### src/rtl/input_debounce_bank.sv
// Multi-channel input debouncer: per-channel synchroniser, stability counter and
// one-cycle rise/fall strobes on each accepted level change.
module input_debounce_bank #(
    parameter int                  CHANNELS      = 8,
    parameter int                  STABLE_CYCLES = 1000000,
    parameter int                  SYNC_STAGES   = 2,
    parameter logic [CHANNELS-1:0] RESET_LEVEL   = '0
) (
    input  logic                clk,
    input  logic                rst,
    input  logic [CHANNELS-1:0] i,
    output logic [CHANNELS-1:0] o,
    output logic [CHANNELS-1:0] o_rise,
    output logic [CHANNELS-1:0] o_fall,
    output logic                o_busy
);

    localparam int               CNT_W    = $clog2(STABLE_CYCLES + 1);
    localparam logic [CNT_W-1:0] CNT_TERM = CNT_W'(STABLE_CYCLES - 1);
    localparam logic [CNT_W-1:0] CNT_ONE  = CNT_W'(1);

    if (CHANNELS < 1) begin : g_bad_channels
        $error("input_debounce_bank: CHANNELS must be >= 1");
    end
    if (STABLE_CYCLES < 1) begin : g_bad_stable
        $error("input_debounce_bank: STABLE_CYCLES must be >= 1");
    end
    if (SYNC_STAGES < 1) begin : g_bad_sync
        $error("input_debounce_bank: SYNC_STAGES must be >= 1");
    end

    logic [CHANNELS-1:0] sync_q [SYNC_STAGES];
    logic [CHANNELS-1:0] sync_d [SYNC_STAGES];
    logic [CNT_W-1:0]    cnt_q  [CHANNELS];
    logic [CNT_W-1:0]    cnt_d  [CHANNELS];
    logic [CHANNELS-1:0] o_q, o_d;
    logic [CHANNELS-1:0] rise_q, rise_d;
    logic [CHANNELS-1:0] fall_q, fall_d;
    logic [CHANNELS-1:0] s;
    logic                busy;

    assign s = sync_q[SYNC_STAGES-1];

    always_comb begin
        sync_d[0] = i;
        for (int k = 1; k < SYNC_STAGES; k++) begin
            sync_d[k] = sync_q[k-1];
        end
    end

    // Any sample matching the current level restarts the count; the terminal
    // count accepts the new level and clears the counter in the same edge.
    always_comb begin
        o_d    = o_q;
        rise_d = '0;
        fall_d = '0;
        busy   = 1'b0;
        for (int n = 0; n < CHANNELS; n++) begin
            cnt_d[n] = '0;
            if (s[n] != o_q[n]) begin
                if (cnt_q[n] == CNT_TERM) begin
                    o_d[n]    = s[n];
                    rise_d[n] = s[n];
                    fall_d[n] = ~s[n];
                end else begin
                    cnt_d[n] = cnt_q[n] + CNT_ONE;
                end
            end
            if (cnt_q[n] != '0) begin
                busy = 1'b1;
            end
        end
    end

    always_ff @(posedge clk) begin
        if (rst) begin
            for (int k = 0; k < SYNC_STAGES; k++) begin
                sync_q[k] <= RESET_LEVEL;
            end
            for (int n = 0; n < CHANNELS; n++) begin
                cnt_q[n] <= '0;
            end
            o_q    <= RESET_LEVEL;
            rise_q <= '0;
            fall_q <= '0;
        end else begin
            for (int k = 0; k < SYNC_STAGES; k++) begin
                sync_q[k] <= sync_d[k];
            end
            for (int n = 0; n < CHANNELS; n++) begin
                cnt_q[n] <= cnt_d[n];
            end
            o_q    <= o_d;
            rise_q <= rise_d;
            fall_q <= fall_d;
        end
    end

    assign o      = o_q;
    assign o_rise = rise_q;
    assign o_fall = fall_q;
    assign o_busy = busy;

endmodule

### config.mk
export PLATFORM = ihp-sg13g2
export DESIGN_NAME = input_debounce_bank
export DESIGN_NICKNAME = d
export VERILOG_FILES = /design/src/rtl/input_debounce_bank.sv
export SDC_FILE = /design/constraint.sdc
export NUM_CORES = 1
export LEC_CHECK = 0
export BUFFER_PORTS_ARGS = -buffer_cell sg13g2_buf_2
export CAP_MARGIN = 0
export CORE_MARGIN = 20
export CORE_UTILIZATION = 60
export DETAILED_ROUTE_END_ITERATION = 10
export GPL_TIMING_DRIVEN = 1
export PLACE_DENSITY = 0.82
export REMOVE_ABC_BUFFERS = 1
export SYNTH_ARGS = -nofsm -noshare
export SYNTH_HDL_FRONTEND = slang
export SYNTH_SLANG_ARGS = --single-unit
### constraint.sdc
create_clock -name clk -period 1.65 [get_ports clk]
set_input_delay 0.33 -clock clk [delete_from_list [all_inputs] [get_ports clk]]
set_output_delay 0.33 -clock clk [all_outputs]
set_load 0.01 [all_outputs]
; Word-level counts from Yosys, hierarchy flattened
; Memories as Yosys holds them, arrays and structs flattened.
; Index checks and enable logic that the tools add are counted.
[classes]
n_addsub = 8
eq_ne = 16
mux = 37
bitwise = 34
n_reduce_logical = 24
[op_table]
columns = operator, count
row1 = 20-bit two-way mux, 24
row2 = 20-bit by 1-bit adder with 20-bit output (second input constant), 8
row3 = 20-bit equality test (second input constant), 8
row4 = 20-bit nonzero test, 8
row5 = 1-bit inverter, 24
row6 = 3-bit OR reduction, 8
row7 = 8-bit two-way mux, 2
row8 = 2-bit AND reduction, 8
row9 = 1-bit two-way mux, 11
row10 = 1-bit OR, 10
row11 = 1-bit != test, 8
[word_totals]
regBits = 24
ram_bits = 176
in_bits = 10
output_inout_bits = 25
wordCells = 145
n_memories = 2
[mem_list]
columns = memory, words, word_bits, read_ports, rd_ports_with_merged_regs, wr, line_no
row1 = cnt_q, 8, 20, 8, 0, 8, 34  ; logic [CNT_W-1:0] cnt_q [CHANNELS];
row2 = sync_q, 2, 8, 2, 0, 2, 32  ; logic [CHANNELS-1:0] sync_q [SYNC_STAGES];

; Longest topological paths before layout
; Gate-level depths: netlist (run 1).
[logic_depth]
word_depth = 9
depth_mapped = 9

; Worst setup path after synthesis (run 1)
; No wires, ideal clock.
[synth_path]
kind = flip-flop to flip-flop
start = mem cnt_q[1][41] (netlist bit)
end = mem cnt_q[1][55] (netlist bit)
setup_time_ns = 0.120
arrival_time_ns = 1.066
required_ns = 1.530
setup_slack_ns = 0.464
path_stages_with_launch = 9
path_cell_list = dfrbpq_1 > buf_8 > and4_1 > buf_8 > nand4_1 > o21ai_1 > buf_8 > buf_16 > nor2_2
[synth_lines]
columns = element, line_no
row1 = "start, declared", 34

==> results of run 1 <==
-- cell usage in the layout, fill, tap and decap left out, types with 16 or more instances in the layout --
cell / synthesis / final
nand4_1: 54 / 54
nor2_2: 20 / 20
nor3_1: 27 / 27
nor4_1: 75 / 55
xor2_1: 46 / 46
and3_1: 16 / 16
a21oi_1: 43 / 43
nand2_1: 55 / 55
xnor2_1: 79 / 79
nand3_1: 51 / 51
or3_1: 29 / 29
nor2_1: 114 / 114
o21ai_1: 45 / 45
dfrbpq_1: 200 / 189
nor4_2: 7 / 27
inv_1: 32 / 40
buf_8: 18 / 35
tiehi: 1 / 200
buf_16: 2 / 16
nor2b_1: 24 / 24
buf_1: 38 / 80
buf_2: 40 / 42
-- registers in the layout (all words and copies together) (netlist names) --
register / flops
cnt_q: 160
sync_q: 16
o: 8
o_fall: 8
o_rise: 8
-- metal layers --
metal   wire (um)  track usage [%]  vias up
Metal1          -                -     4217
Metal2      16900             22.5     3544
Metal3      11800             12.1      175
Metal4        986            0.212        2
Metal5         36                0        -
-- final cells by class --
| type | count | area [um^2] |
|---|---|---|
| Sequential cell | 200 | 9820 |
| Multi-Input combinational cell | 742 | 8010 |
| Clock buffer | 49 | 1500 |
| Tie cell | 200 | 1450 |
| Fill cell | 1377 | 8870 |
| Clock inverter | 8 | 43.5 |
| Inverter | 32 | 174 |
| Timing Repair Buffer | 124 | 1010 |
-- power by group --
part           internal, mW  switching, mW
logic                0.0428          0.106
clock network          2.89           1.43
registers              6.59         0.0121
-- synthesized netlist by cell type, types with 29 or more instances --
master    count
o21ai_1      45
buf_2        40
nor4_1       75
xnor2_1      79
nor2_1      114
a21oi_1      43
nand4_1      54
nand3_1      51
buf_1        38
xor2_1       46
or3_1        29
nand2_1      55
dfrbpq_1    200
inv_1        32
-- metrics by stage --
step           std cells  area, um^2
3_3_place_gp        1286       20100
2_1_floorplan       1174       19200
5_1_grt             1355       22000
4_1_cts             1345       21800
3_5_place_dp        1286       20100
6_report            1355       22000
-- worst max-delay path: cells and delay by family (launching register included) --
kind / cells / cell delay [ns]
AND/OR/NAND/NOR: 4 / 0.83
flip-flops: 1 / 0.21
buffers and inverters: 1 / 0.12
-- timing repair --
| action | CTS | global route |
|---|---|---|
| endpoints found under the setup margin | 1 | 1 |
| pin swaps | 7 | 15 |
| resized for setup | 18 | 16 |
| setup buffers | 2 | 10 |
-- worst paths after layout --
path | endpoint | slack [ns] | depth (start not counted)
max reg2reg | cnt_q[0][21]$_SDFF_PP0_ | -0.04 | 13
min reg2reg | sync_q[0][10]$_SDFF_PP0_ | 0.26 | 1
min | sync_q[0][2]$_SDFF_PP0_ | 0.10 | 2
max | o_busy | -0.23 | 5
-- logic make-up (layout without fill, tap and decap cells) --
family | after synthesis | after routing | share of synthesized area (%)
and+or+nand+nor | 523 | 523 | 26.8
buffers and inverters | 139 | 213 | 7.66
xor gates and xnor gates | 125 | 125 | 9.52
AOI/OAI and AO/OA | 94 | 94 | 4.59
DFF | 200 | 200 | 51.4
other | 1 | 200 | 0.0381
==> impl_results.md, run 1 <==
* Worst skew pair latency at 0.38 ns
* Die Height at 218 um
* Crit path time final at 1.88 ns
* First-pass GRT wire length at 48.6 mm
* CP Capture Type: output pin
* Sequential share of the synthesized area at 51.4%
* Pwr Density at 503 mW/mm^2
* Period utilisation layout at 114%
* R2r startpoint: cnt_q[0][28]$_SDFF_PP0_
* Die Wd at 218 um
* Total Neg Setup Slack at -0.595 ns
* Top cells by area, synth: dfrbpq_1 (51%), xnor2_1 (6.0%), nor2_1 (4.3%)
* Slowest stage cell, crit path: nand4_1
* Die Area at 0.0476 mm^2
* DRC viols at 0
* Largest net degree at the start of global routing at 17
* CTS root buf: buf_8
* Grt ovf at 0
* Register bit count reported by yosys at 200
* Max Transition Viols Final at 0
* Worst Hold Launch: i[2]
* Initial drt markers at 356
* Count of TritonRoute iterations in the first routing pass at 5
* Mapped Area at 0.0191 mm^2
* Crit path kind: flip-flop to output pin
* Max clock buf depth at 3
* Fin util at 71.3%
* # rows at 46
* Max-fanout violation count at 1
* Worst EP required at 1.32 ns
* CTS sink cnt at 200
* VDD IR max at 8.97 mV
* CTS tree: done
* Initial core utilization at 61.7%
* Top FF cell, synth: dfrbpq_1
* CP max stage delay at 0.24 ns
* Area grow syn2layout at 15.5%
* Worst hold margin at 0.102 ns
* Post-route ant nets at 0
* Total Power at 11.1 mW
* Tap cell count at 0
* Worst hold path class: input port to flip-flop
* Post-synth top area cell: dfrbpq_1
* Post-DP HPWL at 21.8 mm
* H-tree Lvls at 5
* Fmax at 533 MHz
* Crit-path max FO at 5
* Post-Route WL at 29.7 mm
* Lkg Pwr at 678 nW
* CP arrival at 1.55 ns
* Maxcap violations at 0
* Worst-path cell chain: nor4_1 -> nand4_1 -> nor4_2 -> nand3_1 -> buf_2
* Syn Inst Count at 1082
* Setup violators final at 18
* Via/cell ratio at 5.86
* Clock transition at path regs at 0.03 ns
* Layout cell share with drive strength beyond 1 at 11.2%
* Nets at 1359
* Core area at 0.0309 mm^2
* CTS Hold Bufs at 0
* Worst slew margin at 85.1%
* Total number of vias at 7938
* Drt wl/cell at 22.0 um
* Syn_area_per_cell at 17.6 um^2
* Total global-route track usage at 8.41%
* Unique masters post-synth at 31
* RSZ-0062 raised after global routing: true
* I/O pin cnt at 35
* TritonCTS Buffers at 49
* Outcome: finished with violations
* Setup WS pre-CTS at -0.0262 ns
* Setup Skew at 0.0143 ns
* Element type at the critical path start: flip-flop
* Failing checks: max-fanout violations, negative setup slack
* Port-buffer cells at 34
* Final Hold Fails at 0
* Vias in the first global route at 7923
* Worst slew pin tran at 0.373 ns
* Post-route setup slack at -0.228 ns
* Yosys top cell area share at 51.4%
* Diode count at 0
* Gpl congestion at 0.477
* Worst Setup SP: cnt_q[1][42]$_SDFF_PP0_
* Initial antenna violation count at 0
* Yosys warning count at 1
(Power assumes the default switching activity.)
==> run 2: changes to the inputs <==
--- a/config.mk
+++ b/config.mk
@@ -7,6 +7,7 @@
 export LEC_CHECK = 0
 export BUFFER_PORTS_ARGS = -buffer_cell sg13g2_buf_2
 export CAP_MARGIN = 0
+export CORE_ASPECT_RATIO = 2
 export CORE_MARGIN = 20
 export CORE_UTILIZATION = 60
 export DETAILED_ROUTE_END_ITERATION = 10
==> constraint.sdc (replaced) <==
create_clock -name clk -period 1.65 [get_ports clk]
set_input_delay 0.33 -clock clk [delete_from_list [all_inputs] [get_ports clk]]
set_output_delay 0.33 -clock clk [all_outputs]
set_load 0.02 [all_outputs]
==> run 2 against run 1 <==
Against the previous run:
- the flow still finishes with violations (max-fanout violations, negative setup slack)
- non-clock buffer count up 28
- global-route usage up 0.59 points
- sequential share of layout area fell by 0.38 points
- clock power about the same
- wire length grew 8.1%
- register-to-register slack improved by 0.18 ns
- via count increased by 4.8%
- final cell count up 2.1%
- critical path depth rose by 1
- worst setup slack improved by 0.080 ns
- hold slack better by 0.0047 ns
- power is 0.21% higher
- largest cell class unchanged
==> impl_results.md, run 2 (synthesis results as in run 1) <==
* Largest net degree at the start of global routing at 17
* Port-buffer cells at 34
* Die Height at 292 um
* Lkg Pwr at 659 nW
* Initial core utilization at 61.7%
* Tap cell count at 0
* Total Neg Setup Slack at -0.148 ns
* Max clock buf depth at 3
* Failing checks: max-fanout violations, negative setup slack
* # rows at 65
* Diode count at 0
* Worst EP required at 1.32 ns
* Largest register FFs at 160
* Crit path time final at 1.80 ns
* Area grow syn2layout at 16.3%
* Pwr Density at 501 mW/mm^2
* Worst hold path class: input port to flip-flop
* First-pass GRT wire length at 50.9 mm
* Max-fanout violation count at 1
* CP arrival at 1.47 ns
* Die Wd at 166 um
* Nets at 1387
* TritonCTS Buffers at 49
* H-tree Lvls at 5
* Vias in the first global route at 7768
* Fmax at 556 MHz
* Initial antenna violation count at 0
* Setup Skew at 0.00823 ns
* Post-route ant nets at 0
* Post-DP HPWL at 24.1 mm
* Count of TritonRoute iterations in the first routing pass at 5
* Final Hold Fails at 0
* Most common cell after layout, fill and taps aside: tiehi
* DRC viols at 0
* Period utilisation layout at 109%
* RSZ-0062 raised after global routing: true
* Grt ovf at 0
* Finished Cell Area at 0.0222 mm^2
* Fillers at 1396
* Worst slew pin tran at 0.336 ns
* Leading registers by flop count: cnt_q (160), sync_q (16)
* Worst hold margin at 0.106 ns
* Post-route setup slack at -0.148 ns
* VDD IR max at 5.71 mV
* Worst slew margin at 86.6%
* Post-Route WL at 32.1 mm
* CTS root buf: buf_8
* Setup violators final at 1
* Post-DP Area at 0.0204 mm^2
* CTS tree: done
* Multi-input logic area at 0.00799 mm^2
* Drt wl/cell at 23.2 um
* Crit-path max FO at 4
* Element type at the critical path start: flip-flop
* Via/cell ratio at 6.02
* Maxcap violations at 0
* CP Capture Type: output pin
* CTS sink cnt at 200
* I/O pin cnt at 35
* Clock transition at path regs at 0.03 ns
* Worst skew pair latency at 0.37 ns
* Die Area at 0.0485 mm^2
* Total global-route track usage at 9.01%
* Max Transition Viols Final at 0
* Crit path kind: flip-flop to output pin
* Outcome: finished with violations
* Layout cell share with drive strength beyond 1 at 10.3%
* Gpl congestion at 0.491
* Total number of vias at 8319
* Commonest cells after routing, fill and taps aside: tiehi (200), dfrbpq_1 (197), nor2_1 (114)
* Core area at 0.0309 mm^2
* Initial drt markers at 570
* Reg with most FFs: cnt_q
* Seq. cell area at 0.00980 mm^2
-- run 2: cell count changes in the layout (fill, tap and decap cells not counted), moves of 2 or more --
cell	before	now
buf_1	80	108
dfrbpq_1	189	197
dfrbpq_2	11	3
nor4_1	55	57
nor4_2	27	25
-- run 2: area by class of cell --
cell class                 instances  area share (%)
clock buffer                      49            6.79
clock inverter                     8           0.196
inverter                          32           0.786
multi-input combinational        742            36.0
sequential                       200            44.2
tie                              200            6.55
timing repair buffer             152            5.40
-- run 2: per-stage QoR --
stage	util (%)	worst slack, ns	power [mW]	instances
2_1_floorplan	-	0.0187	6.75	1174
3_3_place_gp	65.9	0.0742	6.80	1321
3_5_place_dp	65.9	0.101	6.80	1321
4_1_cts	71.2	-0.242	11.1	1380
5_1_grt	71.7	-0.294	11.4	1383
6_report	71.7	-0.148	11.1	1383
-- run 2: metal layers --
layer | global-route usage, % | up-vias | routed length [um]
Metal5 | 0 | - | 0
Metal4 | 0.952 | 0 | 2450
Metal3 | 9.69 | 337 | 9900
Metal2 | 27.9 | 3702 | 19800
Metal1 | - | 4280 | -
-- run 2: critical path, stage by stage, from the launching register on --
cell and delay, ns:
dfrbpq_1 0.21, nor4_2 0.20, buf_1 0.13, nand4_1 0.17, nor4_2 0.14, nand3_1 0.12, buf_2 0.13
-- run 2: path summary, 6_finish.rpt --
kind / from / cells after the start / end / slack (ns)
worst max-delay path: cnt_q[0][43]$_SDFF_PP0_ / 6 / o_busy / -0.15
worst min-delay path: i[4] / 2 / sync_q[0][4]$_SDFF_PP0_ / 0.11
worst max register to register: cnt_q[1][20]$_SDFF_PP0_ / 7 / cnt_q[1][28]$_SDFF_PP0_ / 0.14
worst min register to register: sync_q[0][5]$_SDFF_PP0_ / 1 / sync_q[0][13]$_SDFF_PP0_ / 0.25
-- run 2: timing repair --
action / CTS / global route
setup buffers: 2 / 4
hold buffers: 0 / 0
setup endpoints to repair: 1 / 1
gates resized for setup: 6 / 17
pin swaps: 4 / 10
-- run 2: power breakdown --
part / switching, mW / internal (mW) / total, mW
clock: 1.46 / 2.89 / 4.35
sequential: 0.00970 / 6.59 / 6.60
combinational: 0.110 / 0.0417 / 0.152
total: 1.58 / 9.52 / 11.1
==> run 3: changes to the inputs <==
--- a/config.mk
+++ b/config.mk
@@ -5,14 +5,15 @@
 export SDC_FILE = /design/constraint.sdc
 export NUM_CORES = 1
 export LEC_CHECK = 0
+export ABC_AREA = 1
 export BUFFER_PORTS_ARGS = -buffer_cell sg13g2_buf_2
 export CAP_MARGIN = 0
-export CORE_ASPECT_RATIO = 2
 export CORE_MARGIN = 20
 export CORE_UTILIZATION = 60
 export DETAILED_ROUTE_END_ITERATION = 10
 export GPL_TIMING_DRIVEN = 1
-export PLACE_DENSITY = 0.82
+export PLACE_DENSITY = 0.83
+export RECOVER_POWER = 50
 export REMOVE_ABC_BUFFERS = 1
 export SYNTH_ARGS = -nofsm -noshare
 export SYNTH_HDL_FRONTEND = slang
==> run 3 against run 2 <==
Against the previous run:
- the run still ends with max-fanout violations, negative setup slack unresolved
- via count fell by 8.1%
- global-route usage fell by 0.33 points
- fmax fell by 4.6%
- sequential share of layout area rose by 2.1 points
- flip-flop and latch count did not move
- die area fell by 11%
- critical path depth did not move
- wire length fell by 11%
- first-iteration DRC count fell by 15%
- register-to-register slack got worse by 0.24 ns
- largest cell class unchanged
==> impl_results.md, run 3 <==
* Outcome: finished with violations
* Failing checks: max-fanout violations, negative setup slack
* Worst slew pin tran at 0.311 ns
* Die Area at 0.0430 mm^2
* Worst slew margin at 87.6%
* Yosys warning count at 1
* Top sig layer: Metal4
* CP Capture Type: output pin
* Worst path top cell family by delay: simple AND/OR/NAND/NOR gates
* CTS tree: done
* Total number of vias at 7642
* Post-route setup slack at -0.234 ns
* Metal3 WL at 11.3 mm
* Crit path top cell by count: nor4_2
* Vias in the first global route at 7339
* Register bit count reported by yosys at 200
* RSZ-0062 raised after global routing: true
* Reg with most FFs: cnt_q
* H-tree Lvls at 5
* Post-synth top cells: nor2_1 (204), dfrbpq_1 (200), inv_1 (172)
* Core area at 0.0272 mm^2
* Unique masters post-synth at 28
* CTS sink cnt at 200
* Setup violators final at 20
* Count of TritonRoute iterations in the first routing pass at 5
* Post-route ant nets at 0
* Nets at 1454
* Post-Route WL at 28.6 mm
* Port-buffer cells at 34
* Clock transition at path regs at 0.03 ns
* Via/cell ratio at 5.27
* Layout cell share with drive strength beyond 1 at 13.6%
* Worst-path cell chain: nor4_2 -> nand3_1 -> nor4_2 -> and4_1 -> nand4_1 -> buf_2
* Buf/Inv on CP at 1
* Leading registers by flop count: cnt_q (160), sync_q (16)
* Worst hold margin at 0.103 ns
* First-pass GRT wire length at 43.7 mm
* Mapped Area at 0.0168 mm^2
* Maxcap violations at 0
* CP arrival at 1.55 ns
* Most frequent cell after synthesis: nor2_1
* Worst hold path class: input port to flip-flop
* Post-DP HPWL at 20.1 mm
* Element type at the critical path start: flip-flop
* Top FF cell, synth: dfrbpq_1
* I/O pin cnt at 35
* Period utilisation layout at 114%
* Drt wl/cell at 19.7 um
* Sequential share of the synthesized area at 58.4%
* Crit path time final at 1.88 ns
* Yosys top cell area share at 58.4%
* Metal2 Wirelength at 16.1 mm
* Max Transition Viols Final at 0
* Max clock buf depth at 3
* Commonest cells after routing, fill and taps aside: tiehi (200), nor2_1 (194), inv_1 (178)
* Metal4 wire len at 1.18 mm
* Top cells by area, synth: dfrbpq_1 (58%), nor2_1 (8.8%), nor3_1 (8.1%)
* Crit-path max FO at 2
* # rows at 43
* Total Power at 11.1 mW
* Largest net degree at the start of global routing at 17
* Initial antenna violation count at 0
* Total global-route track usage at 8.67%
* Syn Inst Count at 1052
* Post-synth top area cell: dfrbpq_1
* Setup Skew at 0.00625 ns
* CTS root buf: buf_8
* Final Hold Fails at 0
* Initial core utilization at 61.8%
* Max-fanout violation count at 1
* Syn_area_per_cell at 16.0 um^2
* Tap cell count at 0
* Crit path kind: flip-flop to output pin
* Pwr Density at 521 mW/mm^2
* Grt ovf at 0
* Diode count at 0
* Initial drt markers at 484
* Most common cell after layout, fill and taps aside: tiehi
* Largest register FFs at 160
* VDD IR max at 8.54 mV
* Worst skew pair latency at 0.37 ns
* Fmax at 531 MHz
* CP max stage delay at 0.19 ns
* TritonCTS Buffers at 49
* Gpl congestion at 0.490
* Area grow syn2layout at 26.7%
* Lkg Pwr at 494 nW
* Die Height at 207 um
* Die Wd at 207 um
* DRC viols at 0
* Worst EP required at 1.32 ns
* CTS Hold Bufs at 0
* Slowest stage cell, crit path: dfrbpq_2
[run 3: cell types whose count changed in the layout (fill, tap and decap cells not counted), sizes merged, moves of 29 or more]
cell	change
o21ai	-41
inv	+141
nand2	+38
xor2	-45
nand4	-29
nor2	+74
xnor2	-70
nor3	+150
nor4	-49
or3	-30
[run 3: worst reg2reg max path: cells and delay by family (launching register included)]
family	cells	stage delay (ns)
buf+inv	2	0.17
simple gates	11	1.25
flops	1	0.20
[run 3: cell type report]
cell class / instances / area (um^2)
flip-flops and latches: 200 / 9850
multi-input cells: 661 / 6210
fillers: 1100 / 5880
clock buffers: 49 / 1500
tie cells: 200 / 1450
repair buffers: 159 / 1260
inverters: 173 / 951
clock inverters: 8 / 43.5
[run 3: timing repair]
item                                    in CTS  in global routing
gates resized for setup                     14                 79
pin swaps                                   13                 57
gates cloned                                 0                  0
endpoints found under the setup margin       4                 39
setup buffers                                9                 56
[run 3: power by group]
group | switching (mW) | internal (mW)
logic | 0.110 | 0.0339
registers | 0.00722 | 6.59
clock network | 1.44 | 2.89
[run 3: worst paths after layout]
path / startpoint / to / slack, ns / cells after the start
worst min register to register: sync_q[0][5]$_SDFF_PP0_ / sync_q[0][13]$_SDFF_PP0_ / 0.26 / 1
worst min-delay path: i[4] / sync_q[0][4]$_SDFF_PP0_ / 0.10 / 2
worst max-delay path: cnt_q[0][47]$_SDFF_PP0_ / o_busy / -0.23 / 6
worst max register to register: cnt_q[1][40]$_SDFF_PP0_ / cnt_q[1][57]$_SDFF_PP0_ / -0.10 / 13
[run 3: through the flow]
step | instance area (um^2) | std cells | util (%) | setup TNS, ns | worst slack, ns
final | 21300 | 1450 | 78.3 | -1.16 | -0.234
after floorplan | 18100 | 1234 | - | 0 | 0.0786
after global placement | 18900 | 1329 | 69.7 | 0 | 0.0000552
after global routing | 21300 | 1450 | 78.3 | -5.67 | -0.356
after detailed placement | 18900 | 1329 | 69.7 | -0.0479 | -0.0218
after CTS | 20600 | 1395 | 75.9 | -0.298 | -0.298
[run 3: logic make-up (layout without fill, tap and decap cells)]
group           count (synthesis)  in the layout  share of synthesized area (%)
compound gates                 28             28                           1.53
buf+inv                       190            389                           6.38
simple gates                  623            623                           32.8
flops                         200            200                           58.4
xor+xnor                       10             10                          0.865
other cells                     1            200                         0.0432
[run 3: layer usage]
metal | vias to the layer above | track usage [%]
Metal1 | 4157 | -
Metal3 | 178 | 12.9
Metal2 | 3307 | 22.9
Metal5 | - | 0
Metal4 | 0 | 0
